--- src/rtl/fetch_unit.sv ---
// ---------------------------------------------------------------------------
// fetch_unit
//   Instruction fetch stage of the 16-bit single-issue core. Owns the PC,
//   presents it to instruction memory, and registers the fetched word together
//   with its PC for the decode stage. Branch redirects from execute flush the
//   output register and load br_pc + 1 + br_offset. A halt opcode parks the
//   stage in HALT until the next redirect.
//
//   Optional feature: define FETCH_PERF_EN to add the perf_fetched and
//   perf_bubbles saturating 32-bit counters (and their output ports).
//
// Ports
//   clk          in   1        clock, rising edge
//   reset        in   1        synchronous, active-low reset
//   imem_addr    out  PC_W     instruction-memory address (= pc)
//   imem_rdata   in   INSTR_W  instruction word at imem_addr (combinational)
//   id_ready     in   1        decode accepts if_instr this cycle
//   br_taken     in   1        redirect request from execute
//   br_pc        in   PC_W     PC of the redirecting branch
//   br_offset    in   PC_W     sign-extended branch offset
//   if_valid     out  1        if_instr/if_pc hold a valid instruction
//   if_instr     out  INSTR_W  registered instruction to decode
//   if_pc        out  PC_W     PC of if_instr
//   halted       out  1        fetch is in HALT state
//   perf_fetched out  32       (FETCH_PERF_EN) instructions fetched
//   perf_bubbles out  32       (FETCH_PERF_EN) cycles with if_valid low
// ---------------------------------------------------------------------------
module fetch_unit #(
  parameter int               PC_W     = 16,
  parameter int               INSTR_W  = 16,
  parameter logic [PC_W-1:0]  RESET_PC = '0,
  parameter logic [3:0]       HALT_OPC = 4'hF
) (
  input  logic               clk,
  input  logic               reset,
  output logic [PC_W-1:0]    imem_addr,
  input  logic [INSTR_W-1:0] imem_rdata,
  input  logic               id_ready,
  input  logic               br_taken,
  input  logic [PC_W-1:0]    br_pc,
  input  logic [PC_W-1:0]    br_offset,
  output logic               if_valid,
  output logic [INSTR_W-1:0] if_instr,
  output logic [PC_W-1:0]    if_pc,
  output logic               halted
`ifdef FETCH_PERF_EN
  ,
  output logic [31:0]        perf_fetched,
  output logic [31:0]        perf_bubbles
`endif
);

  localparam logic ST_RUN  = 1'b0;
  localparam logic ST_HALT = 1'b1;

  logic            state;
  logic [PC_W-1:0] pc;

  logic            accept;
  logic            fetch;
  logic            is_halt_opc;
  logic [PC_W-1:0] br_target;

  assign imem_addr = pc;
  assign halted    = (state == ST_HALT);

  // The output register can take a new word when it is empty or being drained.
  assign accept      = !if_valid || id_ready;
  assign fetch       = (state == ST_RUN) && accept;
  assign is_halt_opc = (imem_rdata[INSTR_W-1 -: 4] == HALT_OPC);

  // Branch target is relative to the instruction after the branch; wraps mod 2^PC_W.
  assign br_target = br_pc + br_offset + PC_W'(1);

  // NOTE: state registers use non-blocking assignments so every flop samples
  // the pre-edge values; the reset is sampled on the clock edge only.
  always_ff @(posedge clk) begin
    if (!reset) begin
      pc       <= RESET_PC;
      state    <= ST_RUN;
      if_valid <= 1'b0;
      if_instr <= '0;
      if_pc    <= '0;
    end else if (br_taken) begin
      // Flush: one bubble, the target is fetched on the following cycle.
      pc       <= br_target;
      if_valid <= 1'b0;
      state    <= ST_RUN;
    end else if (state == ST_RUN) begin
      if (accept) begin
        if_instr <= imem_rdata;
        if_pc    <= pc;
        if_valid <= 1'b1;
        if (is_halt_opc) begin
          state <= ST_HALT;
        end else begin
          pc <= pc + PC_W'(1);
        end
      end
    end else begin
      // HALT: no further fetches; let decode drain the last word.
      if (id_ready) begin
        if_valid <= 1'b0;
      end
    end
  end

`ifdef FETCH_PERF_EN
  always_ff @(posedge clk) begin
    if (!reset) begin
      perf_fetched <= '0;
      perf_bubbles <= '0;
    end else begin
      if (fetch && !br_taken && (perf_fetched != 32'hFFFF_FFFF)) begin
        perf_fetched <= perf_fetched + 32'd1;
      end
      if (!if_valid && (perf_bubbles != 32'hFFFF_FFFF)) begin
        perf_bubbles <= perf_bubbles + 32'd1;
      end
    end
  end
`else
  // fetch only feeds the performance counters.
  logic unused_fetch;
  assign unused_fetch = fetch;
`endif

endmodule

--- config.mk ---
export PLATFORM = asap7
export DESIGN_NAME = fetch_unit
export DESIGN_NICKNAME = d
export VERILOG_FILES = /design/src/rtl/fetch_unit.sv
export SDC_FILE = /design/constraint.sdc
export NUM_CORES = 1
export LEC_CHECK = 0
export ABC_CLOCK_PERIOD_IN_PS = 940
export BUFFER_PORTS_ARGS = -buffer_cell BUFx4_ASAP7_75t_R
export CAP_MARGIN = 20
export CORE_UTILIZATION = 25
export CORNER = TC
export DETAILED_ROUTE_END_ITERATION = 8
export GPL_TIMING_DRIVEN = 0
export RECOVER_POWER = 100
export SYNTH_ARGS = -nofsm -noshare
export SYNTH_HDL_FRONTEND = slang
export SYNTH_SLANG_ARGS = --single-unit
--- constraint.sdc ---
# times in ps, capacitances in fF
create_clock -name clk -period 940 [get_ports clk]
set_input_delay 94 -clock clk [delete_from_list [all_inputs] [get_ports clk]]
set_output_delay 94 -clock clk [all_outputs]
set_load 0.5 [all_outputs]
======== Word-level counts from Yosys, hierarchy flattened ========
Cells that the tools add are included.
word-level totals
  register bits after elaboration ......... 50
  input bits .............................. 52
  output and inout port bits .............. 50
  logic and storage cells ................. 33
cells by class
  add/sub/neg operators ................... 3
  eq/ne operators ......................... 4
  multiplexer cells ....................... 10
  bitwise logic cells ..................... 3
  reductions and logical operators ........ 8
operators by type and width
  kind                                                             count
  16-bit two-way mux                                               4
  16-bit by 1-bit adder with 16-bit output, second input constant  2
  16-bit adder                                                     1
  1-bit two-way mux                                                6
  2-bit inequality test, second input constant                     3
  3-bit AND reduction                                              2
  4-bit equality test, second input constant                       1
  2-bit nonzero test                                               2
  1-bit inverter                                                   3
  2-bit AND reduction                                              1
  2-bit OR reduction                                               1
  1-bit zero test                                                  1
  1-bit logical OR                                                 1

======== Longest topological paths before layout ========
Gate-level depths: netlist (run 1).
  word-level depth ........................ 5
  depth in mapped cells ................... 9
  mapped depth without buffers ............ 8

======== Worst setup path before layout (run 1) ========
Ideal clock, no wire load.
  kind .................................... input -> register
  from .................................... input br_pc[0]
  to ...................................... register pc[10] (netlist: imem_addr[10])
  library setup time ...................... 18.1 ps
  data arrival time ....................... 327.1 ps
  data required time ...................... 921.9 ps
  path slack .............................. 594.9 ps
  stages on the path ...................... 9
  path buffers ............................ 1
  path through ............................ OR2x2 > BUFx2 > FAx1 > INVx1 > AO221x1 > AO21x1 > AO221x1 > XOR2x2 > OA21x2
on the way
  longest elaborated chain between the ends .. 3
RTL lines
  item                                      line  text
  start: declaration                        40    input logic [PC_W-1:0] br_pc,
  16-bit adder                              73    assign br_target = br_pc + br_offset + PC_W'(1);
  16-bit by 1-bit adder with 16-bit output  73
  16-bit two-way mux                        84    end else if (br_taken) begin
  end signal: assignment                    86    pc <= br_target;
  end signal: assignment                    97    pc <= pc + PC_W'(1);
  end: declaration                          57    logic [PC_W-1:0] pc;
Every way passes these cells.
A chain may end at the register's enable or synchronous reset.

======== Final worst setup path (run 1) ========
  from .................................... register pc[2] (netlist: imem_addr[2])
  to ...................................... register pc[15] (netlist: imem_addr[15])
on the way
  longest elaborated chain between the ends .. 5
RTL lines
  item                                      line  text
  16-bit by 1-bit adder with 16-bit output  97
  16-bit two-way mux                        94    if (is_halt_opc) begin
  16-bit two-way mux                        90    if (accept) begin
  16-bit two-way mux                        89    end else if (state == ST_RUN) begin
  16-bit two-way mux                        84
Every way passes these cells. The select of a mux whose other input is x is not followed.

==> flow_summary.toml, run 1 <==
[logic_synthesis]
seq_area_frac_synth_pct = 30.0
yosys_most_used_dff = "DFFHQNx1"
synthSimpleGateAreaFrac_pct = 18.6
synth_comb_area_leader = "compound AO/OA/AOI/OAI gates"
synth-seq-cells = 50
synth_fa_ha_area_share_pct = 2.31
ys_top_cells_by_area = "DFFHQNx1, OA211x2, XOR2x2"
ys_types = 34
synth_xor_area_share_pct = 11.0
synth_top_area_share_pct = 30.0
ys_top_cells_by_count = "INVx1, DFFHQNx1, OA211x2"
yosys.area.top_type = "DFFHQNx1"
synth_nets = 439
syn-cell-area_um2 = 48.6
ys_warn_count = 1
yosysMostFrequentCell = "INVx1"
syn_inst = 386
syn_avg_cell_area_um2 = 0.126
async_reset_ff_share_pct = 0
synth_compound_area_share_pct = 30.2

[pwr]
cellLeakagePower_nw = 52.5
peakVddDrop_mv = 0.726
p_per_area_nw_per_um2 = 2670

[floorplan]
start_util_pct = 25.4
core-area_um2 = 191
die_y_um = 15.9
num_io_pins = 102
die_area_um2 = 254
die_w_um = 15.9
num_rows = 51

[routing]
detail-route-antenna-nets = 0
viasPerCell = 6.39
drt_iter0_drc = 64
drc = 0
wl_per_cell_um = 1.91
num_vias = 3791
wirelength_mm = 1.13
firstDrtPassIters = 4

[placed_design]
post-place-ws_ps = 552
place_congestion = 0.518
post_dp_cell_area_um2 = 61.5
hpwl_um = 938
portBuffers = 98

[final_layout]
syn2layout_area_growth_pct = 28.1
antenna_cells = 0
final-seq-area_um2 = 14.6
fillCellCount = 896
nNetsFinal = 544
multi_input_area_um2 = 30.1
drive_gt1_share_pct = 53.6
final_cell_area_um2 = 62.2

[clock_tree]
cts_setup_buffers = 0
cts.sinks = 50
cts_hold_buf = 0
cts_tree = "done"
clockRootBuffer = "BUFx4"
clk_latency_ps = 59
cts.htree.levels = 2
clock_path_buffers = 2
cts_resized = 0
cts_buffers = 5
clk_pin_slew_worst_paths_ps = 28

[global_routing]
grt_pass1_wl_mm = 1.77
grt_usage_pct = 5.38
gr-total-overflow = 0
grt_max_degree = 14
grt_pass1_vias = 3630

[outcome]
status = "completed"

[setup_path]
start_kind = "register"
critPathRequiredTime_ps = 984
cp-end-kind = "register"
critPathArrivalTime_ps = 395
crit_type = "register to register"
crit_fanout = 6

[sta]
rsz0062_at_grt = "no"
slew_violations = 0
setup_viol = 0
max_freq_mhz = 2840
worst_slack_ps = 588
period_minus_slack_ps = 352
hold_viol = 0
fin_skew_ps = 4.34
fin_setup_tns_ps = 0
relSlewSlack_pct = 80.4
tightest_slew_ps = 62.8
post-route-period-util_pct = 37.4

[job]
maxCapViolCount = 0

[worst_hold_path]
hold_path_class = "register to register"
==> sequential cells by signal, summed over array words and instances, names as in the netlist <==
signal and count:
if_instr 16, if_pc 16, if_valid 1, imem_addr 16, halted 1
==> routing by layer <==
metal	global-route usage (%)	vias up	wire [um]
M2	12.8	2008	467
M6	0	0	0
M1	-	1544	-
M4	1.86	37	117
M3	10.0	202	508
M5	1.59	0	41
M7	0	-	0
==> critical path, stage by stage, from the launching register on <==
cell      delay (ps)
DFFHQNx1          68
OR4x1             54
OR5x1             68
OR5x1             61
OR4x1             46
XNOR2x1           24
OAI22x1           15
==> placed cells by master, fill, tap and decap left out, types with 4 or more instances in the layout <==
cell type	synthesis	final
OR3x1	11	11
AO21x1	26	26
BUFx2	19	21
DFFHQNx1	50	50
OAI21x1	4	4
AND3x1	5	5
INVx1	56	56
NAND2x1	36	36
BUFx4	0	103
XOR2x2	21	21
OA211x2	43	43
AO32x1	4	4
OA21x2	20	20
AND2x2	19	19
OR2x2	10	10
AO221x1	9	9
XNOR2x2	10	10
OR4x1	4	4
MAJx2	7	7
==> where the power goes <==
part | switching (mW) | internal (mW) | total (mW)
clock network | 0.0184 | 0.0118 | 0.0302
registers | 0.00426 | 0.0695 | 0.0737
logic | 0.0251 | 0.0371 | 0.0622
total | 0.0477 | 0.118 | 0.166
==> worst paths after layout <==
check	from	to	slack [ps]	cells after the start
hold reg to reg	imem_addr[15]$_SDFFE_PN0P_	imem_addr[15]$_SDFFE_PN0P_	68	2
setup / recovery	imem_addr[2]$_SDFFE_PN0P_	imem_addr[15]$_SDFFE_PN0P_	588	6
setup reg to reg	imem_addr[2]$_SDFFE_PN0P_	imem_addr[15]$_SDFFE_PN0P_	588	6
hold / removal	imem_addr[15]$_SDFFE_PN0P_	imem_addr[15]$_SDFFE_PN0P_	68	2
==> through the flow <==
step	cells	total power [mW]	hold slack (ps)	utilization (%)
3_3_place_gp	586	0.139	69.0	32.2
4_1_cts	593	0.168	69.6	32.5
2_1_floorplan	386	0.117	66.1	-
3_5_place_dp	586	0.139	69.5	32.2
6_report	593	0.166	68.5	32.5
5_1_grt	593	0.172	68.9	32.5
==> layout make-up <==
cell class / instances / share of cell area (%)
Tap cell: 102 / 4.78
Clock buffer: 7 / 1.06
Buffer: 19 / 2.23
Sequential cell: 50 / 23.4
Multi-Input combinational cell: 261 / 48.5
Timing Repair Buffer: 98 / 16.1
Inverter: 56 / 3.94
==> cells by family after synthesis <==
kind of cell | after synthesis
XOR/XNOR | 33
AO/OA/AOI/OAI | 122
buffers and inverters | 75
flip-flops | 50
adder cells (fa/ha/maj) | 8
AND/OR/NAND/NOR | 98
Power figures use the tool's default switching activity.
==> run 2: changes to the inputs <==
Settings changed: ABC_CLOCK_PERIOD_IN_PS 940 to 280.
Clock period 940 ps to 280 ps, I/O delays scaled along.
==> flow_summary.toml, run 2 (synthesized netlist as in run 1, its figures left out) <==
[routing]
dr_wl_m3_um = 507
wl_m4_um = 114
num_vias = 3831
wl_per_cell_um = 1.90
viasPerCell = 6.37
route.layer.m2.wl_um = 467
drc = 0
detail-route-antenna-nets = 0
wirelength_mm = 1.14
firstDrtPassIters = 4
top_layer_used = "M5"
drt_iter0_drc = 94

[floorplan]
die_w_um = 15.9
num_rows = 51
die_y_um = 15.9
die_area_um2 = 254
start_util_pct = 25.4
num_io_pins = 102
core-area_um2 = 191

[global_routing]
grt_pass1_vias = 3693
grt_max_degree = 15
gr-total-overflow = 0
grt_pass1_wl_mm = 1.80
grt_usage_pct = 5.45

[sta]
setup_viol = 8
tightest_slew_ps = 62.8
slew_violations = 0
relSlewSlack_pct = 80.4
fin_skew_ps = 3.52
whs_ps = 5.95
period_minus_slack_ps = 321
post-route-period-util_pct = 115
max_freq_mhz = 3120
rsz0062_at_grt = "yes"
worst_slack_ps = -40.8
hold_viol = 0

[clock_tree]
cts_hold_buf = 0
cts_buffers = 5
cts.sinks = 50
cts_tree = "done"
clk_pin_slew_worst_paths_ps = 27
clockRootBuffer = "BUFx4"
clk_latency_ps = 58
cts.htree.levels = 2
clock_path_buffers = 2

[pwr]
p_per_area_nw_per_um2 = 8960
power.total_mw = 0.564
peakVddDrop_mv = 2.13
cellLeakagePower_nw = 53.9

[outcome]
violations = "setup timing"
status = "finished, violations left"

[final_layout]
layout.cells.non_filler = 601
syn2layout_area_growth_pct = 29.6
antenna_cells = 0
drive_gt1_share_pct = 54.3
fillCellCount = 922
nNetsFinal = 551
final_cell_area_um2 = 62.9
final_common_cell = "BUFx4"
layout_common_cells = "BUFx4, INVx1, DFFHQNx1"

[placed_design]
portBuffers = 98
post_dp_cell_area_um2 = 61.5
dpl.cell_count = 586
hpwl_um = 952
post-place-ws_ps = -63.1
place_congestion = 0.517

[setup_path]
r2r_start = "imem_addr[1]$_SDFFE_PN0P_"
crit_fanout = 5
critPathRequiredTime_ps = 328
ff2ff_path_depth = 7
r2r_end = "imem_addr[12]$_SDFFE_PN0P_"
crit_type = "register to register"
cp-end-kind = "register"
critPathArrivalTime_ps = 368
reg2reg_slack_ps = -41
start_kind = "register"

[worst_hold_path]
min_from = "id_ready"
hold_path_class = "input pin to register"
hold_depth = 3
min_to = "if_valid$_SDFFE_PP0P_"

[job]
maxCapViolCount = 0
## run 2: cell count changes in the layout (fill, tap and decap cells not counted), sizes merged
cell / previous run / this run
BUF: 124 / 131
INV: 56 / 57
## run 2: stage by stage
| step | setup TNS (ps) | util (%) |
|---|---|---|
| 3_3_place_gp | -358 | 32.2 |
| 6_report | -170 | 32.9 |
| 2_1_floorplan | -171 | - |
| 5_1_grt | -201 | 32.9 |
| 4_1_cts | -179 | 32.8 |
| 3_5_place_dp | -378 | 32.2 |
## run 2: worst max path at each step
stage	start	end	slack [ps]
after floorplan	imem_addr[2]$_SDFFE_PN0P_	imem_addr[15]$_SDFFE_PN0P_	-47
after global placement	imem_addr[2]$_SDFFE_PN0P_	imem_addr[15]$_SDFFE_PN0P_	-62
after detailed placement	imem_addr[2]$_SDFFE_PN0P_	imem_addr[15]$_SDFFE_PN0P_	-63
after CTS	imem_addr[1]$_SDFFE_PN0P_	imem_addr[15]$_SDFFE_PN0P_	-47
after global routing	imem_addr[1]$_SDFFE_PN0P_	imem_addr[12]$_SDFFE_PN0P_	-43
final	imem_addr[1]$_SDFFE_PN0P_	imem_addr[12]$_SDFFE_PN0P_	-41
## run 2: layout make-up
type,instances,area (um^2),area share [%]
plain buffers,19,1.40,2.22
repair buffers,105,10.6,16.8
flip-flops and latches,50,14.6,23.2
multi-input cells,261,30.2,48.0
clock inverters,1,0.0729,0.116
inverters,56,2.45,3.89
clock buffers,7,0.656,1.04
well taps,102,2.97,4.73
## run 2: repair_timing
item / in CTS / in global routing
pin swaps: 8 / 9
gates resized for setup: 0 / 3
cloned: 0 / 0
setup buffers: 4 / 4
setup endpoints to repair: 9 / 19
## run 2: worst max-delay path, stage by stage, from the launching register on
cell      delay, ps
DFFHQNx1         62
OR4x1            43
OR5x1            58
BUFx3            27
OR5x1            47
XNOR2x2          32
AND2x4           18
AO31x2           22
## run 2: where the power goes
part	leakage, nW	switching, mW	internal, mW
registers	11.3	0.0139	0.233
logic	41.8	0.0850	0.126
clock network	0.810	0.0652	0.0410
total	53.9	0.164	0.400
## run 2: routing by layer
metal | track usage (%) | up-vias
M1 | - | 1558
M3 | 10.5 | 209
M4 | 1.86 | 42
M2 | 12.5 | 2022
M7 | 0 | -
M5 | 1.67 | 0
M6 | 0 | 0
==> run 3: changes to the inputs <==
Settings changed: ABC_CLOCK_PERIOD_IN_PS 280 to 265.
Clock period 280 ps to 265 ps, I/O delays scaled along.
==> flow_summary.toml, run 3 (synthesized netlist as in run 1, its figures left out) <==
[placed_design]
dpl.cell_count = 586
hpwl_um = 941
place_congestion = 0.538
portBuffers = 98

[routing]
firstDrtPassIters = 4
detail-route-antenna-nets = 0
drc = 0
wirelength_mm = 1.15
drt_iter0_drc = 106
num_vias = 3909
wl_per_cell_um = 1.89
viasPerCell = 6.40

[setup_path]
crit_fanout = 5
slowest_delay_ps = 58
path_cells = "OR4x1 -> OR5x1 -> BUFx3 -> OR5x1 -> XNOR2x2 -> AND2x2 -> AO31x2"
cp_common_cell = "OR5x1"
crit_type = "register to register"
cp_num_buf_inv = 1
slowest_stage = "DFFHQNx1"
critPathTopFamily = "simple AND/OR/NAND/NOR gates"
critPathRequiredTime_ps = 313
start_kind = "register"
critPathArrivalTime_ps = 367
reg2reg_slack_ps = -54
cp-end-kind = "register"

[sta]
hold_viol = 0
period_minus_slack_ps = 319
max_freq_mhz = 3140
post-route-period-util_pct = 120
fin_skew_ps = 4.36
setup_viol = 8
slew_violations = 0
relSlewSlack_pct = 81.0
tightest_slew_ps = 61.0
whs_ps = 2.16
worst_slack_ps = -53.7
rsz0062_at_grt = "yes"
fin_setup_tns_ps = -258

[pwr]
p_per_area_nw_per_um2 = 9560
power.total_mw = 0.611
cellLeakagePower_nw = 55.5
peakVddDrop_mv = 2.66

[floorplan]
die_w_um = 15.9
die_y_um = 15.9
num_io_pins = 102
core-area_um2 = 191
start_util_pct = 25.4
num_rows = 51
die_area_um2 = 254

[final_layout]
final_common_cell = "BUFx4"
nNetsFinal = 561
antenna_cells = 0
syn2layout_area_growth_pct = 31.8
layout_common_cells = "BUFx4, INVx1, DFFHQNx1"
final_core_util_pct = 33.5
drive_gt1_share_pct = 55.4
layout.cells.non_filler = 611

[clock_tree]
cts_buffers = 5
clockRootBuffer = "BUFx4"
cts_tree = "done"
cts.sinks = 50
clk_pin_slew_worst_paths_ps = 29
clk_latency_ps = 59
clock_path_buffers = 2
cts.htree.levels = 2

[global_routing]
grt_max_degree = 16
grt_pass1_wl_mm = 1.79
grt_pass1_vias = 3609
gr-total-overflow = 0
grt_usage_pct = 5.49

[job]
maxCapViolCount = 0

[outcome]
status = "finished, violations left"
violations = "setup timing"

[worst_hold_path]
hold_path_class = "input pin to register"
[run 3: what timing repair did]
action / 4_1_cts / 5_1_grt
setup buffers: 9 / 5
cloned: 0 / 0
pin swaps: 10 / 6
endpoints found under the setup margin: 37 / 36
gates resized for setup: 2 / 4
hold buffers: 0 / 4
endpoints found under the hold margin: 0 / 4
[run 3: layer usage]
metal / part of all wire [%] / up-vias / global-route usage [%] / wire length [um]
M1: - / 1579 / - / -
M2: 42 / 2047 / 13.0 / 479
M3: 43 / 240 / 10.1 / 501
M4: 10 / 43 / 1.80 / 121
M5: 4.4 / 0 / 1.93 / 51
M6: 0 / 0 / 0 / 0
M7: 0 / - / 0 / 0
[run 3: power by group]
part / switching (mW) / total (mW) / internal (mW)
logic: 0.0912 / 0.227 / 0.136
registers: 0.0141 / 0.260 / 0.246
clock network: 0.0733 / 0.124 / 0.0506
total: 0.179 / 0.611 / 0.433
[run 3: worst register-to-register path: cells and delay by family (launching register included)]
kind	cells	stage delay, ps
buf+inv	1	28
flops	1	58
xor+xnor	1	31
simple gates	4	169
compound gates	1	23
[run 3: layout make-up]
type,count,area [um^2]
sequential,50,14.6
buffer,19,1.59
multi-input combinational,261,30.2
timing repair buffer,115,11.4
clock buffer,7,0.744
tap,102,2.97
fill,902,127
clock inverter,1,0.102
inverter,56,2.45
[run 3: worst paths after layout]
check,depth (start not counted),to,from
worst max-delay path,7,imem_addr[12]$_SDFFE_PN0P_,imem_addr[3]$_SDFFE_PN0P_
worst min-delay path,3,if_valid$_SDFFE_PP0P_,id_ready
worst max register to register,7,imem_addr[12]$_SDFFE_PN0P_,imem_addr[3]$_SDFFE_PN0P_
worst min register to register,2,imem_addr[15]$_SDFFE_PN0P_,imem_addr[15]$_SDFFE_PN0P_
[run 3: through the flow]
| stage | instance area, um^2 | setup slack, ps |
|---|---|---|
| 6_report | 64.0 | -53.7 |
| 5_1_grt | 64.0 | -58.9 |
| 2_1_floorplan | 48.6 | -62.2 |
| 3_3_place_gp | 61.6 | -76.7 |
| 3_5_place_dp | 61.6 | -75.8 |
| 4_1_cts | 63.3 | -57.5 |
